==> src/rtl/y86_pkg.sv <==
// Shared Y86-64 definitions: instruction codes, register "none" marker and the
// fetch state encoding used by the sequential and (future) pipelined fetch stages.
package y86_pkg;

    localparam logic [3:0] IHALT   = 4'h0;
    localparam logic [3:0] INOP    = 4'h1;
    localparam logic [3:0] IRRMOVQ = 4'h2;
    localparam logic [3:0] IIRMOVQ = 4'h3;
    localparam logic [3:0] IRMMOVQ = 4'h4;
    localparam logic [3:0] IMRMOVQ = 4'h5;
    localparam logic [3:0] IOPQ    = 4'h6;
    localparam logic [3:0] IJXX    = 4'h7;
    localparam logic [3:0] ICALL   = 4'h8;
    localparam logic [3:0] IRET    = 4'h9;
    localparam logic [3:0] IPUSHQ  = 4'hA;
    localparam logic [3:0] IPOPQ   = 4'hB;

    localparam logic [3:0] REG_NONE = 4'hF;

    typedef enum logic [1:0] {
        StIdle,
        StFetch,
        StDone
    } fetch_state_e;

endpackage

==> src/rtl/instr_len_decode.sv <==
// Combinational Y86-64 first-byte decode: instruction length, which optional
// fields follow, where valC starts, and whether the icode/ifun pair is legal.
module instr_len_decode
    import y86_pkg::*;
(
    input  logic [3:0] i_icode,
    input  logic [3:0] i_ifun,
    output logic [3:0] o_length,
    output logic       o_need_regids,
    output logic       o_need_valc,
    output logic [3:0] o_valc_offset,
    output logic       o_legal
);

    always_comb begin
        o_length      = 4'd1;
        o_need_regids = 1'b0;
        o_need_valc   = 1'b0;
        o_valc_offset = 4'd0;
        o_legal       = 1'b0;
        case (i_icode)
            IHALT, INOP, IRET: begin
                o_legal = (i_ifun == 4'd0);
            end
            IRRMOVQ: begin
                o_length      = 4'd2;
                o_need_regids = 1'b1;
                o_legal       = (i_ifun <= 4'd6);
            end
            IIRMOVQ, IRMMOVQ, IMRMOVQ: begin
                o_length      = 4'd10;
                o_need_regids = 1'b1;
                o_need_valc   = 1'b1;
                o_valc_offset = 4'd2;
                o_legal       = (i_ifun == 4'd0);
            end
            IOPQ: begin
                o_length      = 4'd2;
                o_need_regids = 1'b1;
                o_legal       = (i_ifun <= 4'd3);
            end
            IJXX: begin
                o_length      = 4'd9;
                o_need_valc   = 1'b1;
                o_valc_offset = 4'd1;
                o_legal       = (i_ifun <= 4'd6);
            end
            ICALL: begin
                o_length      = 4'd9;
                o_need_valc   = 1'b1;
                o_valc_offset = 4'd1;
                o_legal       = (i_ifun == 4'd0);
            end
            IPUSHQ, IPOPQ: begin
                o_length      = 4'd2;
                o_need_regids = 1'b1;
                o_legal       = (i_ifun == 4'd0);
            end
            default: begin
                o_length = 4'd1;
                o_legal  = 1'b0;
            end
        endcase
    end

endmodule

==> src/rtl/fetch_unit.sv <==
// Byte-serial Y86-64 fetch: reads one instruction byte per memory ack starting
// at PC, assembles icode/ifun/rA/rB/valC and reports valP and error status.
module fetch_unit
    import y86_pkg::*;
#(
    parameter int unsigned MAX_LEN = 10
) (
    input  logic        clk,
    input  logic        rst,
    input  logic        start,
    input  logic [63:0] PC,
    output logic        mem_req,
    output logic [63:0] mem_addr,
    input  logic        mem_ack,
    input  logic [7:0]  mem_rdata,
    input  logic        mem_err,
    output logic        busy,
    output logic        done,
    output logic [3:0]  icode,
    output logic [3:0]  ifun,
    output logic [3:0]  rA,
    output logic [3:0]  rB,
    output logic [63:0] valC,
    output logic [63:0] valP,
    output logic        instr_valid,
    output logic        imem_error
);

    localparam int unsigned CntW = $clog2(MAX_LEN + 1);

    fetch_state_e  r_state;
    fetch_state_e  w_state_nxt;

    logic [63:0]   r_pc;
    logic [CntW-1:0] r_count;
    logic [3:0]    r_icode;
    logic [3:0]    r_ifun;
    logic [3:0]    r_ra;
    logic [3:0]    r_rb;
    logic [63:0]   r_valc;
    logic [63:0]   r_valp;
    logic          r_instr_valid;
    logic          r_imem_error;

    logic [3:0]    w_dec_icode;
    logic [3:0]    w_dec_ifun;
    logic [3:0]    w_len;
    logic          w_need_regids;
    logic          w_need_valc;
    logic [3:0]    w_valc_off;
    logic          w_legal;

    logic          w_fetching;
    logic          w_accept;
    logic          w_err;
    logic          w_last;
    logic          w_in_valc;
    logic [2:0]    w_vbyte;
    logic [CntW-1:0] w_count_inc;

    // Byte 0 is decoded straight off the bus so a 1-byte instruction can finish on it.
    assign w_dec_icode = (r_count == '0) ? mem_rdata[7:4] : r_icode;
    assign w_dec_ifun  = (r_count == '0) ? mem_rdata[3:0] : r_ifun;

    instr_len_decode u_len_decode (
        .i_icode       (w_dec_icode),
        .i_ifun        (w_dec_ifun),
        .o_length      (w_len),
        .o_need_regids (w_need_regids),
        .o_need_valc   (w_need_valc),
        .o_valc_offset (w_valc_off),
        .o_legal       (w_legal)
    );

    assign w_fetching  = (r_state == StFetch);
    assign w_accept    = w_fetching && mem_ack && !mem_err;
    assign w_err       = w_fetching && mem_ack && mem_err;
    assign w_count_inc = r_count + CntW'(1);
    assign w_last      = w_accept && (w_count_inc == CntW'(w_len));
    assign w_in_valc   = w_need_valc && (r_count >= CntW'(w_valc_off));
    assign w_vbyte     = 3'(r_count - CntW'(w_valc_off));

    always_ff @(posedge clk) begin
        if (rst) begin
            r_state <= StIdle;
        end else begin
            r_state <= w_state_nxt;
        end
    end

    always_comb begin
        w_state_nxt = r_state;
        case (r_state)
            StIdle:  if (start) w_state_nxt = StFetch;
            StFetch: if (w_last || w_err) w_state_nxt = StDone;
            StDone:  w_state_nxt = StIdle;
            default: w_state_nxt = StIdle;
        endcase
    end

    always_ff @(posedge clk) begin
        if (rst) begin
            r_pc          <= '0;
            r_count       <= '0;
            r_icode       <= IHALT;
            r_ifun        <= 4'd0;
            r_ra          <= REG_NONE;
            r_rb          <= REG_NONE;
            r_valc        <= '0;
            r_valp        <= '0;
            r_instr_valid <= 1'b0;
            r_imem_error  <= 1'b0;
        end else if ((r_state == StIdle) && start) begin
            r_pc          <= PC;
            r_count       <= '0;
            r_icode       <= IHALT;
            r_ifun        <= 4'd0;
            r_ra          <= REG_NONE;
            r_rb          <= REG_NONE;
            r_valc        <= '0;
            r_valp        <= '0;
            r_instr_valid <= 1'b0;
            r_imem_error  <= 1'b0;
        end else if (w_err) begin
            // The faulting byte is not counted: valP reflects only accepted bytes.
            r_imem_error  <= 1'b1;
            r_instr_valid <= 1'b0;
            r_valp        <= r_pc + 64'(r_count);
        end else if (w_accept) begin
            r_count <= w_count_inc;
            if (r_count == '0) begin
                r_icode <= mem_rdata[7:4];
                r_ifun  <= mem_rdata[3:0];
            end
            if (w_need_regids && (r_count == CntW'(1))) begin
                r_ra <= mem_rdata[7:4];
                r_rb <= mem_rdata[3:0];
            end
            if (w_in_valc) begin
                r_valc[{w_vbyte, 3'b000} +: 8] <= mem_rdata;
            end
            if (w_last) begin
                r_valp        <= r_pc + 64'(w_count_inc);
                r_instr_valid <= w_legal;
            end
        end
    end

    assign mem_req     = w_fetching;
    assign mem_addr    = w_fetching ? (r_pc + 64'(r_count)) : 64'd0;
    assign busy        = (r_state != StIdle);
    assign done        = (r_state == StDone);
    assign icode       = r_icode;
    assign ifun        = r_ifun;
    assign rA          = r_ra;
    assign rB          = r_rb;
    assign valC        = r_valc;
    assign valP        = r_valp;
    assign instr_valid = r_instr_valid;
    assign imem_error  = r_imem_error;

endmodule

==> config.mk <==
export PLATFORM = ihp-sg13g2
export DESIGN_NAME = fetch_unit
export DESIGN_NICKNAME = d
export VERILOG_FILES = /design/src/rtl/y86_pkg.sv /design/src/rtl/instr_len_decode.sv /design/src/rtl/fetch_unit.sv
export SDC_FILE = /design/constraint.sdc
export NUM_CORES = 1
export LEC_CHECK = 0
export BUFFER_PORTS_ARGS = -buffer_cell sg13g2_buf_2
export CORE_ASPECT_RATIO = 1.4
export CORE_MARGIN = 20
export CORE_UTILIZATION = 40
export CTS_BUF_LIST = sg13g2_buf_4
export DETAILED_ROUTE_END_ITERATION = 10
export GPL_ROUTABILITY_DRIVEN = 0
export PLACE_DENSITY_LB_ADDON = 0.12
export SLEW_MARGIN = 10
export SYNTH_ARGS = -nofsm -noshare
export SYNTH_HDL_FRONTEND = slang
export SYNTH_SLANG_ARGS = --single-unit
==> constraint.sdc <==
create_clock -name clk -period 2.7 [get_ports clk]
set_clock_uncertainty 0.05 [all_clocks]
set_input_delay 0.135 -clock clk [delete_from_list [all_inputs] [get_ports clk]]
set_output_delay 0.135 -clock clk [all_outputs]
set_load 0.05 [all_outputs]
==> metrics.yaml, run 1 <==
worst_setup_path:
  critical_path_arrival_ns: 2.35
  crit_fanout: 7
  setup.worst_path.end_class: "output pin"
  critPathKind: "flop to output pin"
  worst_path_max_delay_cell: "dfrbpq_1"
  worst_path_largest_cell_delay_ns: 0.28
  required_ns: 2.52
  path_cells: "nand4_1 > buf_2 > nor2_1 > and2_1 > nand4_1 > buf_1 > nor2_2 > nand3_1 > xor2_1 > nor2_1 > buf_2"
  crit_path_start_kind: "flop"
die:
  start_util: 0.4049
  ios: 290
  tap_cells: 0
  die_w_um: 247.5
  core_area_mm2: 0.05957
  dieHeight_um: 330.6
  dieArea_mm2: 0.08183
  fp-row-count: 76
logic_synthesis:
  synth.most_common_cell: "dfrbpq_1"
  ys_types: 38
  synth_ff_type: "dfrbpq_1"
  yosysWarnings: 1
  syn_avg_cell_area_um2: 15.01
  synth_seq_cells: 216
  yosysTopAreaCellShare: 0.4387
  synth_commonest_cells: "216 x dfrbpq_1, 142 x nor2_1, 137 x nand2_1"
  ys_seq_area_frac: 0.4387
  syn-cell-area_mm2: 0.02412
  postSynthCellCount: 1607
  yosys-top-cells-area: "dfrbpq_1 44%, o21ai_1 4.6%, nor2_1 4.3%"
  yosys.area.top_type: "dfrbpq_1"
global_route:
  first_global_vias: 13100
  grt_start_max_net_pins: 9
  overflow: 0
  grtUsageTotal: 0.1086
  grt_pass1_wl_um: 100100
  antenna_found_initial: 0
clock_tree:
  cts_max_path_buffers: 3
  clk_latency_ns: 0.42
  cts.sink_count: 216
  clk_pin_slew_ns: 0.05
  cts_tree: "built"
  cts.htree.levels: 3
  numCtsBuffers: 46
  cts_root_buffer: "buf_4"
routing:
  ant_nets: 0
  routedWlPerCell_um: 30.50
  drt_wl_total_um: 68860
  drtIter0Drc: 873
  firstDrtPassIters: 5
  drc_errors: 0
  viasPerCell: 5.899
  via_count: 13320
timing:
  max-slew-margin-rel: 0.7561
  post-route-period-util: 0.9388
  max_freq_ghz: 0.3945
  fin_crit_ns: 2.535
  drv_fanout: 0
  rsz0062_at_grt: "false"
  hold_viol: 0
  worstMarginPinSlew_ns: 0.6115
  maxSlewViolCount: 0
  setup_viol_count_final: 0
power_and_ir_drop:
  clkPwrFrac: 0.227
  vdd_drop_max_uv: 5223
  seq_power_share: 0.652
  power.leakage_nw: 1952
  p_sw_mw: 1.520
  power_density_mw_per_mm2: 232.6
  pwr-share-comb: 0.121
  swShare: 0.2181
  internal_power_mw: 5.447
  power_mw: 6.969
final_layout:
  drive_gt1_frac: 0.1882
  n_antenna_cell: 0
  fin_cells: 2258
  fillers: 3671
  finalNetCount: 2309
  final_util: 0.5030
  syn_to_final_growth_pct: 24.23
hold_path:
  hold_class: "primary input to flop"
flow_run:
  drv_cap: 0
run_status:
  status: "completed"
place:
  placed_cells: 2086
  hpwl_um: 55440
  io_buffers: 289
==> repair_timing <==
action                                  4_1_cts  5_1_grt
gates resized for setup                       5       16
hold buffers                                 73        0
setup buffers                                 5       20
hold endpoints to repair                     79        0
endpoints found under the setup margin       18       67
pin swaps                                     4       14
==> logic make-up (layout without fill, tap and decap cells) <==
logic type                count (synthesis)  after routing  share of synthesized area
and+or+nand+nor                         604            604                     0.2213
AOI/OAI and AO/OA                       363            363                     0.1516
buffers and inverters                   294            730                     0.1059
DFF                                     216            216                     0.4387
xor gates and xnor gates                 99             99                    0.05958
muxes                                    30             30                    0.02257
other                                     1            216                  0.0003009
==> path summary, 6_finish.rpt <==
kind               from      endpoint  cells past startpoint  slack (ns)
max            r_pc[24]  mem_addr[54]                     11        0.17
min               start       valP[0]                      4         0.1
max reg2reg  r_count[2]      valP[25]                      9        0.23
min reg2reg    valC[60]      valC[60]                      2        0.25
==> cells in the final DEF (no fill, tap or decap), types with 9 or more instances in the layout <==
master           n
or2_1           11
nand2_1        134
o21ai_1        123
inv_1          115
buf_4           56
mux2_1          30
nand2b_1        53
a21oi_1        112
nand3_1         48
dlygate4sd3_1   73
nor2_1         140
nor3_1          48
a221oi_1        30
nor2b_1         22
nand4_1         36
and2_1          37
and3_1           9
nor4_2          11
buf_1          158
xor2_1          33
buf_2          315
dfrbpq_1       214
inv_2            9
a22oi_1         83
a21o_1          13
nor4_1          11
tiehi          216
xnor2_1         66
==> state kept, by name, summed over array words and instances, names as in the netlist <==
name / count
rA: 4
imem_error: 1
valP: 64
r_count: 4
valC: 64
r_pc: 64
ifun: 4
instr_valid: 1
r_state: 2
rB: 4
icode: 4
==> per-layer routing <==
| layer | share of wire | wire length, um | up-vias | GRT usage |
|---|---|---|---|---|
| Metal1 | - | - | 6659 | - |
| Metal4 | 0.051 | 3507 | 8 | 0.004243 |
| Metal2 | 0.53 | 36440 | 6181 | 0.2864 |
| Metal3 | 0.42 | 28830 | 472 | 0.1588 |
| Metal5 | 0.0012 | 80 | - | 0 |
==> final cells by class <==
class / count / area, um^2 / share of cell area
Sequential cell: 216 / 10590 / 0.3532
Clock inverter: 25 / 168.7 / 0.005631
Inverter: 102 / 555.2 / 0.01853
Tie cell: 216 / 1568 / 0.05231
Multi-Input combinational cell: 1096 / 11060 / 0.3690
Timing Repair Buffer: 554 / 5322 / 0.1776
Clock buffer: 49 / 711.2 / 0.02373
==> power groups by stage <==
stage / clock network (mW) / logic (mW) / registers [mW]
floorplan: 0 / 0.515 / 4.60
global placement: 0 / 0.768 / 4.60
detailed placement: 0 / 0.771 / 4.60
CTS: 1.59 / 0.840 / 4.54
global route: 1.74 / 0.919 / 4.55
finish: 1.58 / 0.842 / 4.54
==> through the flow <==
step	TNS (ns)	hold WS, ns	worst slack [ns]	area [um^2]
after global placement	0	0.2331	0.1890	27580
after global routing	0	0.06250	0.002246	29970
after CTS	-0.09090	0.06515	-0.05272	29730
after detailed placement	0	0.2373	0.1577	27580
final	0	0.09564	0.1653	29970
after floorplan	0	0.1958	0.8212	25680
==> critical path: cells and delay by family, from the launching register on <==
family	cells	cell delay [ns]
and+or+nand+nor	7	0.99
buffers and inverters	3	0.46
DFF	1	0.28
xor gates and xnor gates	1	0.22
(Power assumes the default switching activity.)
==> run 2: changes to the inputs <==
CTS_BUF_LIST = sg13g2_buf_8   (was sg13g2_buf_4)
==> run 2 against run 1 <==
Maximum frequency grew 3.1%. Clock-buffer cell count shrank 16. Core utilization shrank 0.56 points. Clock power grew 9%. Design area shrank 1.1%. Critical path depth is the same. Worst setup slack gained 0.076 ns. Sequential power is essentially flat. Global-route usage shrank 0.14 points.
==> metrics.yaml, run 2 (synthesis results as in run 1) <==
routing:
  ant_nets: 0
  via_count: 13000
  drc_errors: 0
  viasPerCell: 5.914
  drtIter0Drc: 840
  routedWlPerCell_um: 31.00
  drt_wl_total_um: 68150
  firstDrtPassIters: 5
timing:
  setup_viol_count_final: 0
  drv_fanout: 0
  worstMarginPinSlew_ns: 0.6325
  post-route-period-util: 0.9105
  rsz0062_at_grt: "false"
  hold_viol: 0
  maxSlewViolCount: 0
  holdWs_ns: 0.02872
  max-slew-margin-rel: 0.7477
  max_freq_ghz: 0.4068
  final.setup.tns_ns: 0
  fin_crit_ns: 2.458
die:
  start_util: 0.4049
  core_area_mm2: 0.05957
  die_w_um: 247.5
  dieHeight_um: 330.6
  fp-row-count: 76
  tap_cells: 0
  ios: 290
  dieArea_mm2: 0.08183
final_layout:
  n_antenna_cell: 0
  finalNetCount: 2276
  fin_cells: 2198
  layout_commonest_cell: "buf_2"
  layout_common_cells: "310 x buf_2, 216 x dfrbpq_1, 216 x tiehi"
  drive_gt1_frac: 0.1742
  syn_to_final_growth_pct: 22.85
global_route:
  grt_pass1_wl_um: 99090
  first_global_vias: 12940
  grtUsageTotal: 0.1072
  overflow: 0
  grt_start_max_net_pins: 9
  antenna_found_initial: 0
flow_run:
  drv_cap: 0
worst_setup_path:
  critPathKind: "flop to output pin"
  r2r_cells: 9
  startpoint: "r_pc[10]"
  crit_path_start_kind: "flop"
  rr_startpoint: "r_count[2]"
  critical_path_arrival_ns: 2.27
  r2r-end: "valP[25]"
  required_ns: 2.52
  r2r_setup_slack_ns: 0.25
  setup.worst_path.end_class: "output pin"
  crit_fanout: 7
clock_tree:
  cts.htree.levels: 2
  numCtsBuffers: 32
  cts_tree: "built"
  cts_root_buffer: "buf_8"
  cts.sink_count: 216
  clk_latency_ns: 0.29
  cts_max_path_buffers: 3
  clk_pin_slew_ns: 0.03
power_and_ir_drop:
  vdd_drop_max_uv: 5694
  power_mw: 7.126
  power.leakage_nw: 1981
  power_density_mw_per_mm2: 240.5
hold_path:
  hold-path-cell-count: 3
  hold_class: "primary input to flop"
  hold_path.startpoint: "mem_rdata[1]"
  holdPathEnd: "ifun[1]"
place:
  io_buffers: 289
  placed_cells: 2086
  hpwl_um: 55440
run_status:
  status: "completed"
run 2: cell count changes in the layout (fill, tap and decap cells not counted), sizes merged:
| cell | previous run | this run |
|---|---|---|
| inv | 127 | 102 |
| buf | 530 | 500 |
| dlygate4sd3 | 73 | 68 |
run 2: metal layers:
metal	vias up	track usage	wire length, um
Metal5	-	0	0
Metal4	0	0.004834	3253
Metal3	414	0.1574	28480
Metal2	6018	0.2813	36420
Metal1	6568	-	-
run 2: report_power, final:
part	total (mW)	internal, mW	switching [mW]
Sequential	4.56	4.46	0.0993
Combinational	0.836	0.290	0.546
Clock	1.73	0.901	0.829
Total	7.13	5.65	1.47
run 2: worst max-delay path: stages (launching register included):
cell      delay, ns
dfrbpq_1       0.27
nand4_1        0.19
buf_1          0.14
nor4_1         0.16
buf_2          0.14
and2_1         0.18
nand2b_1       0.24
nor2_2         0.19
nor2b_1        0.17
xnor2_1        0.11
nor2_1         0.04
buf_2          0.15
run 2: worst max-delay path by stage:
stage	cells past startpoint	to	slack, ns
after floorplan	11	mem_addr[59]	0.82
after global placement	9	valP[41]	0.19
after detailed placement	9	valC[58]	0.16
after CTS	11	mem_addr[42]	0.03
after global routing	10	mem_addr[20]	0.03
final	11	mem_addr[61]	0.24
run 2: timing repair:
action	4_1_cts	5_1_grt
endpoints found under the setup margin	6	40
resized for setup	1	8
setup buffers	1	10
hold endpoints to repair	68	0
hold buffers	68	0
pin swaps	1	6
run 2: layout make-up:
class,count,area [um^2]
multi-input combinational,1096,11030
timing repair buffer,535,5122
tie,216,1568
inverter,102,555.2
fill,3651,29940
clock buffer,33,778.4
sequential,216,10580
run 2: stage by stage:
step	util	cell area (um^2)	setup WS, ns
floorplan	-	25680	0.8212
global placement	0.4631	27580	0.1890
detailed placement	0.4631	27580	0.1577
CTS	0.4949	29480	0.02690
global route	0.4975	29630	0.03371
finish	0.4975	29630	0.2417
==> run 3: changes to the inputs <==
CORE_ASPECT_RATIO = 0.7   (was 1.4)
==> run 3 against run 2 <==
Flip-flop and latch count unchanged. Clock-buffer cell count unchanged. Via count decreased by 1.0%. Maximum frequency decreased by 4.2%. First-iteration DRC count decreased by 27%. Cell count increased by 0.32%. Core utilization increased by 0.77 points. Highest routed layer is now Metal5.
==> metrics.yaml, run 3 (synthesis results as in run 1) <==
global_route:
  antenna_found_initial: 0
  grt_pass1_wl_um: 102400
  grt_start_max_net_pins: 9
  grtUsageTotal: 0.1084
  overflow: 0
  first_global_vias: 13310
power_and_ir_drop:
  vdd_drop_max_uv: 6646
  power.leakage_nw: 1930
  power_density_mw_per_mm2: 240.9
clock_tree:
  cts.sink_count: 216
  cts.htree.levels: 2
  clk_latency_ns: 0.29
  numCtsBuffers: 32
  clk_pin_slew_ns: 0.03
  cts_tree: "built"
  cts_root_buffer: "buf_8"
  cts_max_path_buffers: 3
die:
  ios: 290
  fp-row-count: 53
  dieArea_mm2: 0.08186
  dieHeight_um: 245.5
  tap_cells: 0
  start_util: 0.4106
  die_w_um: 333.5
  core_area_mm2: 0.05876
place:
  placed_cells: 2095
  io_buffers: 289
  post_dp_cell_area_mm2: 0.02763
  hpwl_um: 56960
  dp_slack_ns: 0.1646
worst_setup_path:
  critPathKind: "flop to output pin"
  critical_path_arrival_ns: 2.38
  crit_path_start_kind: "flop"
  r2r_cells: 10
  r2r_setup_slack_ns: 0.21
  setup.worst_path.end_class: "output pin"
  r2r-end: "valP[25]"
  required_ns: 2.52
  rr_startpoint: "r_count[0]"
  crit_fanout: 7
final_layout:
  n_antenna_cell: 0
  fin_cells: 2205
  layout_commonest_cell: "buf_2"
  layout_common_cells: "301 x buf_2, 216 x dfrbpq_1, 216 x tiehi"
  drive_gt1_frac: 0.1719
  postLayoutCellArea_mm2: 0.02968
  final_util: 0.5052
  finalNetCount: 2283
  syn_to_final_growth_pct: 23.05
routing:
  drt_wl_total_um: 70090
  drtIter0Drc: 611
  ant_nets: 0
  wl_metal4_um: 1581
  routedWlPerCell_um: 31.79
  via_count: 12870
  drc_errors: 0
  viasPerCell: 5.837
  firstDrtPassIters: 5
  wl_metal3_um: 35430
  wl_metal2_um: 32770
hold_path:
  hold_class: "primary input to flop"
  hold-path-cell-count: 3
  hold_path.startpoint: "mem_rdata[1]"
  holdPathEnd: "ifun[1]"
timing:
  setup_viol_count_final: 0
  hold_viol: 0
  post-route-period-util: 0.9505
  max-slew-margin-rel: 0.7816
  fin_ws_ns: 0.1336
  max_freq_ghz: 0.3897
  drv_fanout: 0
  fin_crit_ns: 2.566
  holdWs_ns: 0.03591
  worstMarginPinSlew_ns: 0.5476
  maxSlewViolCount: 0
  rsz0062_at_grt: "true"
flow_run:
  drv_cap: 0
run_status:
  status: "completed"
run 3: cell types whose count changed in the layout (fill, tap and decap cells not counted), sizes merged:
cell / previous run / this run
buf: 500 / 508
dlygate4sd3: 68 / 67
run 3: worst max path at each step:
stage	from	slack, ns	cells past startpoint	end
2_1_floorplan	r_pc[37]	0.82	11	mem_addr[59]
6_report	r_count[0]	0.13	12	mem_addr[36]
3_3_place_gp	r_count[3]	0.30	10	valC[58]
5_1_grt	r_count[0]	-0.03	11	mem_addr[63]
4_1_cts	r_count[0]	0.01	10	mem_addr[50]
3_5_place_dp	r_count[0]	0.16	10	valP[25]
run 3: final cells by class:
type,count,area [um^2]
sequential,216,10580
tie,216,1568
inverter,102,555.2
timing repair buffer,542,5138
clock buffer,33,778.4
multi-input combinational,1096,11060
fill,3553,29070
run 3: where the power goes:
part	internal (mW)	switching (mW)
Combinational	0.287	0.544
Sequential	4.46	0.111
Clock	0.902	0.848
Total	5.65	1.50
run 3: timing repair:
item                                    4_1_cts  5_1_grt
setup buffers                                 0       10
endpoints found under the hold margin        67        0
endpoints found under the setup margin        1       30
gates cloned                                  0        0
gates resized for setup                       1       13
hold buffers                                 67        0
pin swaps                                     0        6
run 3: critical path, cell delays in order (launching register included):
cell and delay (ns):
dfrbpq_1 0.26, buf_2 0.15, buf_1 0.14, a22oi_1 0.17, o21ai_1 0.13, nand4_1 0.20, buf_1 0.12, a21oi_2 0.23
buf_2 0.21, nand2_1 0.11, xor2_1 0.14, nor2_1 0.08, buf_2 0.16
run 3: per-stage QoR:
| step | setup TNS (ns) | total power, mW |
|---|---|---|
| 6_report | 0 | 7.152 |
| 5_1_grt | -0.03724 | 7.375 |
| 4_1_cts | 0 | 7.170 |
| 3_5_place_dp | 0 | 5.374 |
| 3_3_place_gp | 0 | 5.371 |
| 2_1_floorplan | 0 | 5.111 |
run 3: layer usage:
metal / vias up / part of all wire / GRT usage
Metal1: 6577 / - / -
Metal2: 5978 / 0.47 / 0.2343
Metal3: 290 / 0.51 / 0.1990
Metal4: 25 / 0.023 / 0.0007222
Metal5: - / 0.0043 / 0.001822
